`src/rtl/gb_cpu_pkg.sv`:
```
// gb_cpu_pkg: register codes, sequencer state encodings, opcode constants
// and the load-subset decoder shared by the M-cycle sequencer.
package gb_cpu_pkg;

  localparam logic [2:0] REG_B   = 3'b000;
  localparam logic [2:0] REG_C   = 3'b001;
  localparam logic [2:0] REG_D   = 3'b010;
  localparam logic [2:0] REG_E   = 3'b011;
  localparam logic [2:0] REG_H   = 3'b100;
  localparam logic [2:0] REG_L   = 3'b101;
  localparam logic [2:0] ADDR_HL = 3'b110;
  localparam logic [2:0] REG_A   = 3'b111;

  localparam logic [2:0] ST_FETCH   = 3'd0;
  localparam logic [2:0] ST_OPERAND = 3'd1;
  localparam logic [2:0] ST_MEMRD   = 3'd2;
  localparam logic [2:0] ST_MEMWR   = 3'd3;
  localparam logic [2:0] ST_HALT    = 3'd4;

  localparam logic [7:0] OP_NOP  = 8'h00;
  localparam logic [7:0] OP_HALT = 8'h76;
  localparam logic [7:0] OP_LDHN = 8'h36;

  typedef struct packed {
    logic ld_rr;
    logic ld_d8;
    logic ld_r_hl;
    logic ld_hl_r;
    logic halt;
    logic legal;
  } dec_t;

  // Quadrant 01 is the LD r,r' block; (HL) in either
  // field turns it into a memory form, 0x76 is HALT.
  function automatic dec_t decode(input logic [7:0] op);
    dec_t d;
    d = '0;
    if (op[7:6] == 2'b01) begin
      if (op == OP_HALT)
        d.halt = 1'b1;
      else if (op[2:0] == ADDR_HL)
        d.ld_r_hl = 1'b1;
      else if (op[5:3] == ADDR_HL)
        d.ld_hl_r = 1'b1;
      else
        d.ld_rr = 1'b1;
    end else if (op[7:6] == 2'b00 &&
                 op[2:0] == 3'b110 &&
                 op != OP_LDHN) begin
      d.ld_d8 = 1'b1;
    end
    d.legal = d.ld_rr | d.ld_d8 | d.ld_r_hl |
              d.ld_hl_r | d.halt | (op == OP_NOP);
    return d;
  endfunction

endpackage

```
`src/rtl/mcycle_tcounter.sv`:
```
// mcycle_tcounter: T-state counter (T1 = index 0) that wraps every
// T_PER_M clocks and holds at T2 while mem_wait stalls a busy bus.
// Ports: clk, rst (async, active low), en, mem_wait, busy ->
//        t_idx, last_t, step (counter advances this clock).
module mcycle_tcounter #(
  parameter int T_PER_M = 4,
  parameter int TW      = 2
) (
  input  logic          clk,
  input  logic          rst,
  input  logic          en,
  input  logic          mem_wait,
  input  logic          busy,
  output logic [TW-1:0] t_idx,
  output logic          last_t,
  output logic          step
);

  logic stall;

  assign stall  = (t_idx == TW'(1)) &&
                  mem_wait && busy;
  assign step   = en && !stall;
  assign last_t = (t_idx == TW'(T_PER_M - 1));

  always_ff @(posedge clk or negedge rst) begin
    if (!rst) begin
      t_idx <= '0;
    end else if (step) begin
      t_idx <= last_t ? '0 : t_idx + TW'(1);
    end
  end

endmodule

```
`src/rtl/mcycle_sequencer.sv`:
```
// mcycle_sequencer: splits clk into T-states/M-cycles, fetches opcodes,
// runs the 8-bit load subset and drives register-file and memory strobes.
// Inputs: clk, rst (async, active low), mem_rdata, mem_wait, rf_rdata.
// Outputs: m1t1, writeback, inc_pc, wr_sel, rd_sel, wr_en, rd_en,
//          drive_addr, rf_wdata, mem_rd, mem_wr, mem_wdata, halted.
// SEQ_ILLEGAL_TRAP_EN: adds illegal_op; undecoded opcodes halt the core.
module mcycle_sequencer
  import gb_cpu_pkg::*;
#(
  parameter int T_PER_M = 4
) (
  input  logic       clk,
  input  logic       rst,
  input  logic [7:0] mem_rdata,
  input  logic       mem_wait,
  input  logic [7:0] rf_rdata,
  output logic       m1t1,
  output logic       writeback,
  output logic       inc_pc,
  output logic [2:0] wr_sel,
  output logic [2:0] rd_sel,
  output logic       wr_en,
  output logic       rd_en,
  output logic       drive_addr,
  output logic [7:0] rf_wdata,
  output logic       mem_rd,
  output logic       mem_wr,
  output logic [7:0] mem_wdata,
`ifdef SEQ_ILLEGAL_TRAP_EN
  output logic       illegal_op,
`endif
  output logic       halted
);

  localparam int TW = $clog2(T_PER_M);

  logic          run;
  logic [2:0]    state;
  logic [7:0]    opcode;
  logic [7:0]    data_q;
  logic [7:0]    wdata_q;
  logic [TW-1:0] t_idx;
  logic          last_t;
  logic          step;
  logic          cnt_en;
  logic          t_1;
  logic          t_2;
  logic          t_12;
  logic          t_123;
  logic          t_ge3;
  dec_t          dec;
  logic [2:0]    src;
  logic [2:0]    dst;

  assign dec   = decode(opcode);
  assign src   = opcode[2:0];
  assign dst   = opcode[5:3];
  assign t_1   = (t_idx == TW'(0));
  assign t_2   = (t_idx == TW'(1));
  assign t_12  = (t_idx <= TW'(1));
  assign t_123 = (t_idx <= TW'(2));
  assign t_ge3 = (t_idx >= TW'(2));

  // run keeps every output quiet until the first
  // clock after reset, which then becomes T1.
  assign cnt_en = run && (state != ST_HALT);

  mcycle_tcounter #(
    .T_PER_M (T_PER_M),
    .TW      (TW)
  ) u_tcnt (
    .clk      (clk),
    .rst      (rst),
    .en       (cnt_en),
    .mem_wait (mem_wait),
    .busy     (mem_rd | mem_wr),
    .t_idx    (t_idx),
    .last_t   (last_t),
    .step     (step)
  );

  assign mem_wdata = wdata_q;

  always_comb begin
    m1t1       = 1'b0;
    writeback  = 1'b0;
    inc_pc     = 1'b0;
    wr_sel     = 3'b000;
    rd_sel     = 3'b000;
    wr_en      = 1'b0;
    rd_en      = 1'b0;
    drive_addr = 1'b0;
    rf_wdata   = 8'h00;
    mem_rd     = 1'b0;
    mem_wr     = 1'b0;
    halted     = 1'b0;
    if (run) begin
      case (state)
        ST_FETCH: begin
          m1t1   = t_1;
          mem_rd = t_12;
          if (t_ge3 && (dec.ld_rr || dec.ld_hl_r)) begin
            rd_en  = 1'b1;
            rd_sel = src;
          end
          if (last_t && dec.ld_rr) begin
            wr_sel    = dst;
            wr_en     = 1'b1;
            writeback = 1'b1;
            rf_wdata  = rf_rdata;
          end
        end
        ST_OPERAND: begin
          mem_rd = t_12;
          inc_pc = (t_idx == TW'(2));
          if (last_t) begin
            wr_sel    = dst;
            wr_en     = 1'b1;
            writeback = 1'b1;
            rf_wdata  = data_q;
          end
        end
        ST_MEMRD: begin
          mem_rd     = t_12;
          drive_addr = t_123;
          rd_sel     = t_123 ? ADDR_HL : 3'b000;
          if (last_t) begin
            wr_sel    = dst;
            wr_en     = 1'b1;
            writeback = 1'b1;
            rf_wdata  = data_q;
          end
        end
        ST_MEMWR: begin
          drive_addr = 1'b1;
          rd_sel     = ADDR_HL;
          mem_wr     = !t_1 && t_123;
        end
        ST_HALT: begin
          halted = 1'b1;
        end
        default: begin
          halted = 1'b0;
        end
      endcase
    end
  end

  always_ff @(posedge clk or negedge rst) begin
    if (!rst) begin
      run     <= 1'b0;
      state   <= ST_FETCH;
      opcode  <= OP_NOP;
      data_q  <= 8'h00;
      wdata_q <= 8'h00;
    end else begin
      run <= 1'b1;
      // Bus data is taken on the edge that opens T3.
      if (step && t_2) begin
        if (state == ST_FETCH)
          opcode <= mem_rdata;
        if (state == ST_OPERAND ||
            state == ST_MEMRD)
          data_q <= mem_rdata;
      end
      if (step && last_t) begin
        if (state == ST_FETCH) begin
          unique case (1'b1)
            dec.ld_d8:   state <= ST_OPERAND;
            dec.ld_r_hl: state <= ST_MEMRD;
            dec.ld_hl_r: begin
              state   <= ST_MEMWR;
              wdata_q <= rf_rdata;
            end
            dec.halt:    state <= ST_HALT;
            default: begin
`ifdef SEQ_ILLEGAL_TRAP_EN
              state <= dec.legal ?
                       ST_FETCH : ST_HALT;
`else
              state <= ST_FETCH;
`endif
            end
          endcase
        end else begin
          state <= ST_FETCH;
        end
      end
    end
  end

`ifdef SEQ_ILLEGAL_TRAP_EN
  always_ff @(posedge clk or negedge rst) begin
    if (!rst) begin
      illegal_op <= 1'b0;
    end else if (step && last_t &&
                 state == ST_FETCH &&
                 !dec.legal) begin
      illegal_op <= 1'b1;
    end
  end
`endif

endmodule

```
`config.mk`:
```
export PLATFORM = ihp-sg13g2
export DESIGN_NAME = mcycle_sequencer
export DESIGN_NICKNAME = d
export VERILOG_FILES = /design/src/rtl/gb_cpu_pkg.sv /design/src/rtl/mcycle_tcounter.sv /design/src/rtl/mcycle_sequencer.sv
export SDC_FILE = /design/constraint.sdc
export NUM_CORES = 1
export LEC_CHECK = 0
export BUFFER_PORTS_ARGS = -buffer_cell sg13g2_buf_2
export CAP_MARGIN = 25
export CORE_MARGIN = 25
export CORE_UTILIZATION = 56
export DETAILED_ROUTE_END_ITERATION = 12
export PLACE_DENSITY = 0.9
export REMOVE_ABC_BUFFERS = 1
export SLEW_MARGIN = 10
export SYNTH_ARGS = -nofsm -noshare
export SYNTH_HDL_FRONTEND = slang
export SYNTH_SLANG_ARGS = --single-unit
```
`constraint.sdc`:
```
create_clock -name clk -period 1.6 [get_ports clk]
set_input_delay 0 -clock clk [delete_from_list [all_inputs] [get_ports clk]]
set_output_delay 0 -clock clk [all_outputs]
set_load 0.005 [all_outputs]
```
==> results of run 1 <==
final cells by class:
type / instances / share of cell area [%]
multi-input cells: 97 / 31.5
inverters: 13 / 1.92
flip-flops and latches: 30 / 39.9
clock inverters: 2 / 0.296
repair buffers: 81 / 22.6
tie cells: 1 / 0.197
clock buffers: 9 / 3.55
placed cells by master (no fill, tap or decap), types with 4 or more instances in the layout:
master         instances
mux2_1                24
nand3_1                4
buf_1                 14
inv_1                 15
dlygate4sd3_1         17
o21ai_1               12
nand2_1               12
and2_1                 5
nand4_1                5
dfrbpq_1              30
buf_2                 50
nor3_1                 4
buf_4                  9
nor2_1                 5
repair_timing:
item | CTS | global route
endpoints found under the setup margin | 0 | 12
gates resized for setup | 0 | 1
endpoints found under the hold margin | 25 | 0
hold buffers | 17 | 0
setup buffers | 0 | 5
layer usage:
metal   track usage (%)  share of wire, %  routed length [µm]
Metal2             18.3                55                3670
Metal3             8.29                38                2530
Metal4           0.0986               6.6                 443
Metal5                0              0.18                  12
report_power, final:
group	internal (mW)	switching, mW
Combinational	0.383	0.317
Sequential	1.42	0.155
Clock	0.209	0.171
worst paths after layout:
| path | from | end | cells after the start |
|---|---|---|---|
| max in group asynchronous | rst | opcode[5] | 4 |
| max reg2reg | state[0] | opcode[2] | 6 |
| min | mem_wait | state[1] | 5 |
| min reg2reg | data_q[7] | data_q[7] | 1 |
| min in group asynchronous | rst | data_q[5] | 2 |
| max | state[2] | rf_wdata[4] | 6 |
through the flow:
stage | cells | instance area, µm²
floorplan | 141 | 2700
global placement | 200 | 3220
detailed placement | 200 | 3220
CTS | 228 | 3640
global route | 233 | 3680
finish | 233 | 3680
state kept, by name (all words and copies together) (netlist names):
signal,count
data_q,8
mem_wdata,8
u_tcnt.t_idx,2
opcode,8
state,3
run,1
cell families after synthesis:
kind of cell	Yosys count
simple gates	53
flops	30
mux	24
buf+inv	22
compound gates	16
xor+xnor	4
other cells	1
tightest hold or removal path, cell delays in order:
cell	delay (ns)
buf_2	0.06
nor2b_1	0.10
a221oi_1	0.12
nand4_1	0.09
nand3_1	0.07
==> flow_summary.yaml, run 1 <==
die:
  die_h_um: 121
  dieArea_mm2: 0.0146
  n_tap_cell: 0
  row_count: 18
  die_x_um: 121
  start_util_pct: 58.8
  core-area_mm2: 0.00477
  io_pins: 50
placed_design:
  numPortBuffers: 49
  place_hpwl_um: 5080
  gp_congestion: 0.526
  place_worst_setup_slack_ns: 0.0958
critical_path:
  crit_chain: "buf_1 -> nor3_1 -> nand4_1 -> or2_1 -> o21ai_1 -> buf_2"
  cpPeakStageDelay_ns: 0.27
  path_delay_family: "simple AND/OR/NAND/NOR gates"
  path_class: "flop to output pin"
  r2r_slack_ns: 0.22
  worst_path_max_delay_cell: "nand4_1"
  cp.arrival_ns: 1.51
  endpoint_kind: "output pin"
  cp-start-kind: "flop"
  cp.buffers_inverters: 2
  crit_path_max_fanout: 8
  worstPathRequired_ns: 1.60
clocking:
  worstSkewPairLatency_ns: 0.22
  numCtsBuffers: 9
  cts_max_path_buffers: 2
  htreeDepth: 3
  cts.reportedPaths.clkPinSlew_ns: 0.04
  root_buffer: "buf_4"
  clkSinkCount: 30
  cts_tree: "built"
synth:
  muxShareOfSynthArea_pct: 15.5
  synth_comb_area_leader: "simple AND/OR/NAND/NOR gates"
  syn_area_mm2: 0.00280
  synth_simple_gate_area_share_pct: 17.8
  syn_inst: 150
  synth_area_leaders: "dfrbpq_1 52%, mux2_1 16%, o21ai_1 3.9%, nand2_1 3.1%, inv_1 2.5%"
  avgSynthCellArea_um2: 18.7
  synth_top_area_cell: "dfrbpq_1"
  yosysTopAreaCellShare_pct: 52.5
  yosysMostFrequentCell: "dfrbpq_1"
  seq_area_frac_synth_pct: 52.5
  synth_common_cells: "30 x dfrbpq_1, 24 x mux2_1, 13 x inv_1"
  synth_compound_area_share_pct: 5.76
  synth_cell_type_count: 28
  synth-seq-cells: 30
  synth_ff_type: "dfrbpq_1"
  ys.warnings.count: 1
  synth_xor_area_share_pct: 2.07
global_routing:
  grt_max_degree: 9
  grt_pass1_vias: 1418
  grtUsageTotal_pct: 6.37
  grt_first_pass_wirelength_um: 9840
  gr-total-overflow: 0
  grt_antenna_before_repair: 0
hold_path:
  min_path_type: "primary input to flop"
timing:
  max_freq_mhz: 663
  setup_viol: 0
  setup_ws_ns: 0.0922
  hold_viol_final: 0
  slew_viol_final: 0
  rsz0062_at_grt: "false"
  fanout_violations: 0
  setup_tns_ns: 0
  maxSlewHeadroom_pct: 88.9
  worstMarginPinSlew_ns: 0.278
  hold_ws_ns: 0.248
  min_period_ns: 1.51
  skew_ns: 0.00472
  finalCritPeriodShare_pct: 94.2
drt:
  first_iter_violations: 175
  dr_total_vias: 1448
  drt-pass1-iter-count: 4
  drtAntennaViolNets: 0
  wirelength_um: 6660
  drcViolationCount: 0
  wire_per_inst_um: 28.6
  via_per_inst: 6.21
layout:
  area_growth_pct: 31.5
  layout.nets: 252
  fillers: 169
  seq_area_mm2: 0.00147
  multi_input_area_mm2: 0.00116
  num_antenna_cells: 0
  drive_gt1_share_pct: 26.2
  postLayoutCoreUtil_pct: 77.2
run_status:
  outcome: "finished, final reports clean"
power:
  peakVddDrop_mv: 5.52
  total_power_mw: 2.66
  powerDensity_mw_per_mm2: 721
  leakagePower_nw: 103
run:
  drv_cap: 0
Note: power is estimated with default switching activity, not from simulation.
==> run 2: changes to the inputs <==
PLACE_DENSITY = 0.86   (was 0.9)
TNS_END_PERCENT = 1   (was not set)
==> flow_summary.yaml, run 2 (synthesis results as in run 1) <==
critical_path:
  r2r_cells: 5
  cp-start-kind: "flop"
  cp.arrival_ns: 1.57
  worst_path_max_delay_cell: "a221oi_1"
  cpPeakStageDelay_ns: 0.33
  critPathCapture: "mem_wdata[5]"
  path_class: "flop to flop"
  crit_start: "state[0]"
  worstPathRequired_ns: 1.70
  r2r_end: "mem_wdata[5]"
  cp.buffers_inverters: 1
  crit_path_max_fanout: 8
  r2r_start: "state[0]"
  r2r_slack_ns: 0.13
  path_delay_family: "simple AND/OR/NAND/NOR gates"
  endpoint_kind: "flop"
  cp_num_cells: 5
  crit_chain: "nor2_1 -> a221oi_1 -> nand4_1 -> buf_1 -> mux2_1"
clocking:
  postCtsSetupBuffers: 0
  htreeDepth: 3
  post_cts_resized: 0
  clkSinkCount: 30
  numCtsBuffers: 9
  cts_max_path_buffers: 2
  cts.reportedPaths.clkPinSlew_ns: 0.04
  worstSkewPairLatency_ns: 0.22
  root_buffer: "buf_4"
  cts_tree: "built"
layout:
  fillers: 197
  design_area_mm2: 0.00362
  postLayoutCoreUtil_pct: 76.0
  seq_area_mm2: 0.00147
  final_cell_mix: "49 x buf_2, 30 x dfrbpq_1, 24 x mux2_1"
  drive_gt1_share_pct: 26.0
  layout.nets: 246
  final_common_cell: "buf_2"
  num_antenna_cells: 0
  area_growth_pct: 29.3
  multi_input_area_mm2: 0.00115
global_routing:
  gr-total-overflow: 0
  grt_antenna_before_repair: 0
  grt_max_degree: 9
  grt_pass1_vias: 1459
  use_metal3_pct: 8.99
  use_metal4_pct: 0.164
  grt_first_pass_wirelength_um: 10100
  grtUsageTotal_pct: 6.57
  use_metal2_pct: 18.3
  busiest_layer: "Metal2"
die:
  die_h_um: 121
  row_count: 18
  core-area_mm2: 0.00477
  start_util_pct: 58.8
  io_pins: 50
  dieArea_mm2: 0.0146
  n_tap_cell: 0
  die_x_um: 121
timing:
  rsz0062_at_grt: "false"
  setup_tns_ns: 0
  hold_ws_ns: 0.0163
  setup_viol: 0
  worstMarginPinSlew_ns: 0.331
  fanout_violations: 0
  slew_viol_final: 0
  maxSlewHeadroom_pct: 86.8
  finalCritPeriodShare_pct: 91.9
  setup_ws_ns: 0.130
  hold_viol_final: 0
  skew_ns: 0.00544
  min_period_ns: 1.47
  max_freq_mhz: 680
placed_design:
  place_worst_setup_slack_ns: 0.175
  place_hpwl_um: 5050
  dpl_cell_area_mm2: 0.00322
  gp_congestion: 0.562
  numPortBuffers: 49
power:
  powerDensity_mw_per_mm2: 732
  leakagePower_nw: 101
  peakVddDrop_mv: 7.70
drt:
  dr_wl_metal4_um: 242
  drcViolationCount: 0
  wire_per_inst_um: 29.0
  first_iter_violations: 158
  dr_total_vias: 1405
  via_per_inst: 6.19
  wl_metal3_um: 2590
  metal2_length_um: 3740
  drt-pass1-iter-count: 4
  wirelength_um: 6580
  drtAntennaViolNets: 0
run:
  drv_cap: 0
hold_path:
  min_path_type: "primary input to asynchronous set/reset pin"
run_status:
  outcome: "finished, final reports clean"
## run 2: stage by stage
step	instances	total power [mW]
floorplan	141	1.95
global placement	200	2.19
detailed placement	200	2.24
CTS	227	2.65
global route	227	2.79
finish	227	2.65
## run 2: final cells by class
type	instances	area share, %
clock buffers	9	3.61
flip-flops and latches	30	40.6
tie cells	1	0.200
repair buffers	75	21.5
clock inverters	2	0.301
inverters	13	1.95
multi-input cells	97	31.9
## run 2: where the power goes
group          total [mW]  switching [mW]  internal, mW
logic               0.688           0.316         0.372
registers            1.57           0.151          1.42
clock network       0.391           0.182         0.209
## run 2: worst register-to-register path, delay by kind of cell, from the launching register on
family	cells	stage delay, ns
AO/OA/AOI/OAI	1	0.33
multiplexers	1	0.18
flip-flops	1	0.26
buffers and inverters	1	0.23
AND/OR/NAND/NOR	2	0.36
## run 2: per-layer routing
metal	part of all wire, %	up-vias
Metal2	57	665
Metal5	0	-
Metal3	39	49
Metal4	3.7	0
Metal1	-	691
## run 2: how the worst min path moves through the flow
stage	startpoint	to	slack, ns	depth (start not counted)
6_report	rst	state[2]	0.02	1
4_1_cts	rst	state[2]	0.02	1
3_3_place_gp	mem_rdata[0]	data_q[0]	0.20	2
5_1_grt	rst	state[2]	0.003	1
3_5_place_dp	mem_rdata[0]	data_q[0]	0.20	2
2_1_floorplan	rf_rdata[0]	rf_wdata[0]	0.09	2
## run 2: what timing repair did
action | in CTS | in global routing
hold buffers | 16 | 0
setup endpoints to repair | 0 | 0
hold endpoints to repair | 24 | 0
==> run 3: changes to the inputs <==
PLACE_DENSITY = not set   (was 0.86)
PLACE_DENSITY_LB_ADDON = 0.1   (was not set)
==> flow_summary.yaml, run 3 (synthesis results as in run 1) <==
run_status:
  outcome: "finished, final reports clean"
layout:
  final_common_cell: "buf_2"
  drive_gt1_share_pct: 25.8
  area_growth_pct: 30.1
  final_cell_mix: "49 x buf_2, 30 x dfrbpq_1, 24 x mux2_1"
  num_antenna_cells: 0
  final_cells: 229
  layout.nets: 248
  postLayoutCoreUtil_pct: 76.4
drt:
  drtAntennaViolNets: 0
  via_per_inst: 6.08
  drcViolationCount: 0
  drt-pass1-iter-count: 4
  dr_total_vias: 1393
  first_iter_violations: 107
  wire_per_inst_um: 27.5
  wirelength_um: 6310
placed_design:
  place_inst: 201
  numPortBuffers: 49
  place_worst_setup_slack_ns: 0.235
  gp_congestion: 0.549
  place_hpwl_um: 4830
global_routing:
  grt_antenna_before_repair: 0
  grtUsageTotal_pct: 6.32
  grt_max_degree: 9
  grt_pass1_vias: 1408
  grt_first_pass_wirelength_um: 9630
  gr-total-overflow: 0
critical_path:
  worst_path_max_delay_cell: "dfrbpq_1"
  path_class: "flop to flop"
  path_delay_family: "simple AND/OR/NAND/NOR gates"
  cp_num_cells: 5
  cp-start-kind: "flop"
  worstPathRequired_ns: 1.70
  r2r_end: "mem_wdata[0]"
  crit_chain: "nor2_1 -> a221oi_1 -> nand4_1 -> buf_1 -> mux2_1"
  critPathCapture: "mem_wdata[0]"
  r2r_cells: 5
  r2r_start: "state[0]"
  endpoint_kind: "flop"
  cp.buffers_inverters: 1
  cpPeakStageDelay_ns: 0.27
  r2r_slack_ns: 0.19
  crit_start: "state[0]"
  cp.arrival_ns: 1.51
  crit_path_max_fanout: 8
run:
  drv_cap: 0
die:
  io_pins: 50
  dieArea_mm2: 0.0146
  die_x_um: 121
  n_tap_cell: 0
  row_count: 18
  start_util_pct: 58.8
  core-area_mm2: 0.00477
  die_h_um: 121
timing:
  slew_viol_final: 0
  min_period_ns: 1.41
  maxSlewHeadroom_pct: 88.4
  rsz0062_at_grt: "false"
  fanout_violations: 0
  skew_ns: 0.00648
  hold_viol_final: 0
  setup_viol: 0
  worstMarginPinSlew_ns: 0.292
  setup_tns_ns: 0
  setup_ws_ns: 0.188
  finalCritPeriodShare_pct: 88.3
  max_freq_mhz: 708
clocking:
  post_cts_resized: 0
  cts_tree: "built"
  clkSinkCount: 30
  cts.reportedPaths.clkPinSlew_ns: 0.04
  cts_max_path_buffers: 2
  htreeDepth: 3
  root_buffer: "buf_4"
  worstSkewPairLatency_ns: 0.22
  numCtsBuffers: 9
power:
  total_power_mw: 2.62
  leakagePower_nw: 100
  powerDensity_mw_per_mm2: 720
  peakVddDrop_mv: 13.0
hold_path:
  min_path_type: "primary input to flop"
## run 3: cell types whose count changed in the layout (fill, tap and decap cells not counted), sizes merged
| cell | change |
|---|---|
| dlygate4sd3 | +1 |
| buf | +1 |
## run 3: worst min path at each step
stage / slack, ns / to / startpoint / cells after the start
after global placement: 0.19 / data_q[3] / rst / 1
after floorplan: 0.09 / rf_wdata[0] / rf_rdata[0] / 2
after global routing: 0.28 / state[1] / mem_wait / 5
final: 0.24 / u_tcnt.t_idx[0] / mem_wait / 5
after CTS: 0.23 / u_tcnt.t_idx[0] / mem_wait / 5
after detailed placement: 0.19 / data_q[5] / rst / 1
## run 3: power breakdown
group	total, mW	internal, mW	switching (mW)
Clock	0.383	0.209	0.175
Sequential	1.56	1.42	0.139
Combinational	0.679	0.375	0.304
## run 3: final cells by class
class                           count  area, µm²
Fill cell                         188       1120
Multi-Input combinational cell     97       1150
Clock buffer                        9        131
Inverter                           13       70.8
Sequential cell                    30       1470
Timing Repair Buffer               77        802
Tie cell                            1       7.26
Clock inverter                      2       10.9
## run 3: per-layer routing
metal   vias up  global-route usage (%)  routed length (µm)
Metal5        -                       0                   0
Metal1      694                       -                   -
Metal2      639                    16.9                3300
Metal3       60                    9.24                2690
Metal4        0                  0.0657                 316
## run 3: what timing repair did
action                                  CTS  global route
setup buffers                             0             0
hold endpoints to repair                 26             0
endpoints found under the setup margin    0             4
hold buffers                             17             0
## run 3: metrics by stage
step	hold slack, ns	cell area, µm²
6_report	0.244	3650
5_1_grt	0.282	3650
2_1_floorplan	0.0857	2700
3_3_place_gp	0.187	3230
4_1_cts	0.232	3650
3_5_place_dp	0.192	3230
## run 3: worst register-to-register path, stage delays in order, from the launching register on
cell and delay [ns]:
dfrbpq_1 0.27, nor2_1 0.11, a221oi_1 0.27, nand4_1 0.24
buf_1 0.23, mux2_1 0.18
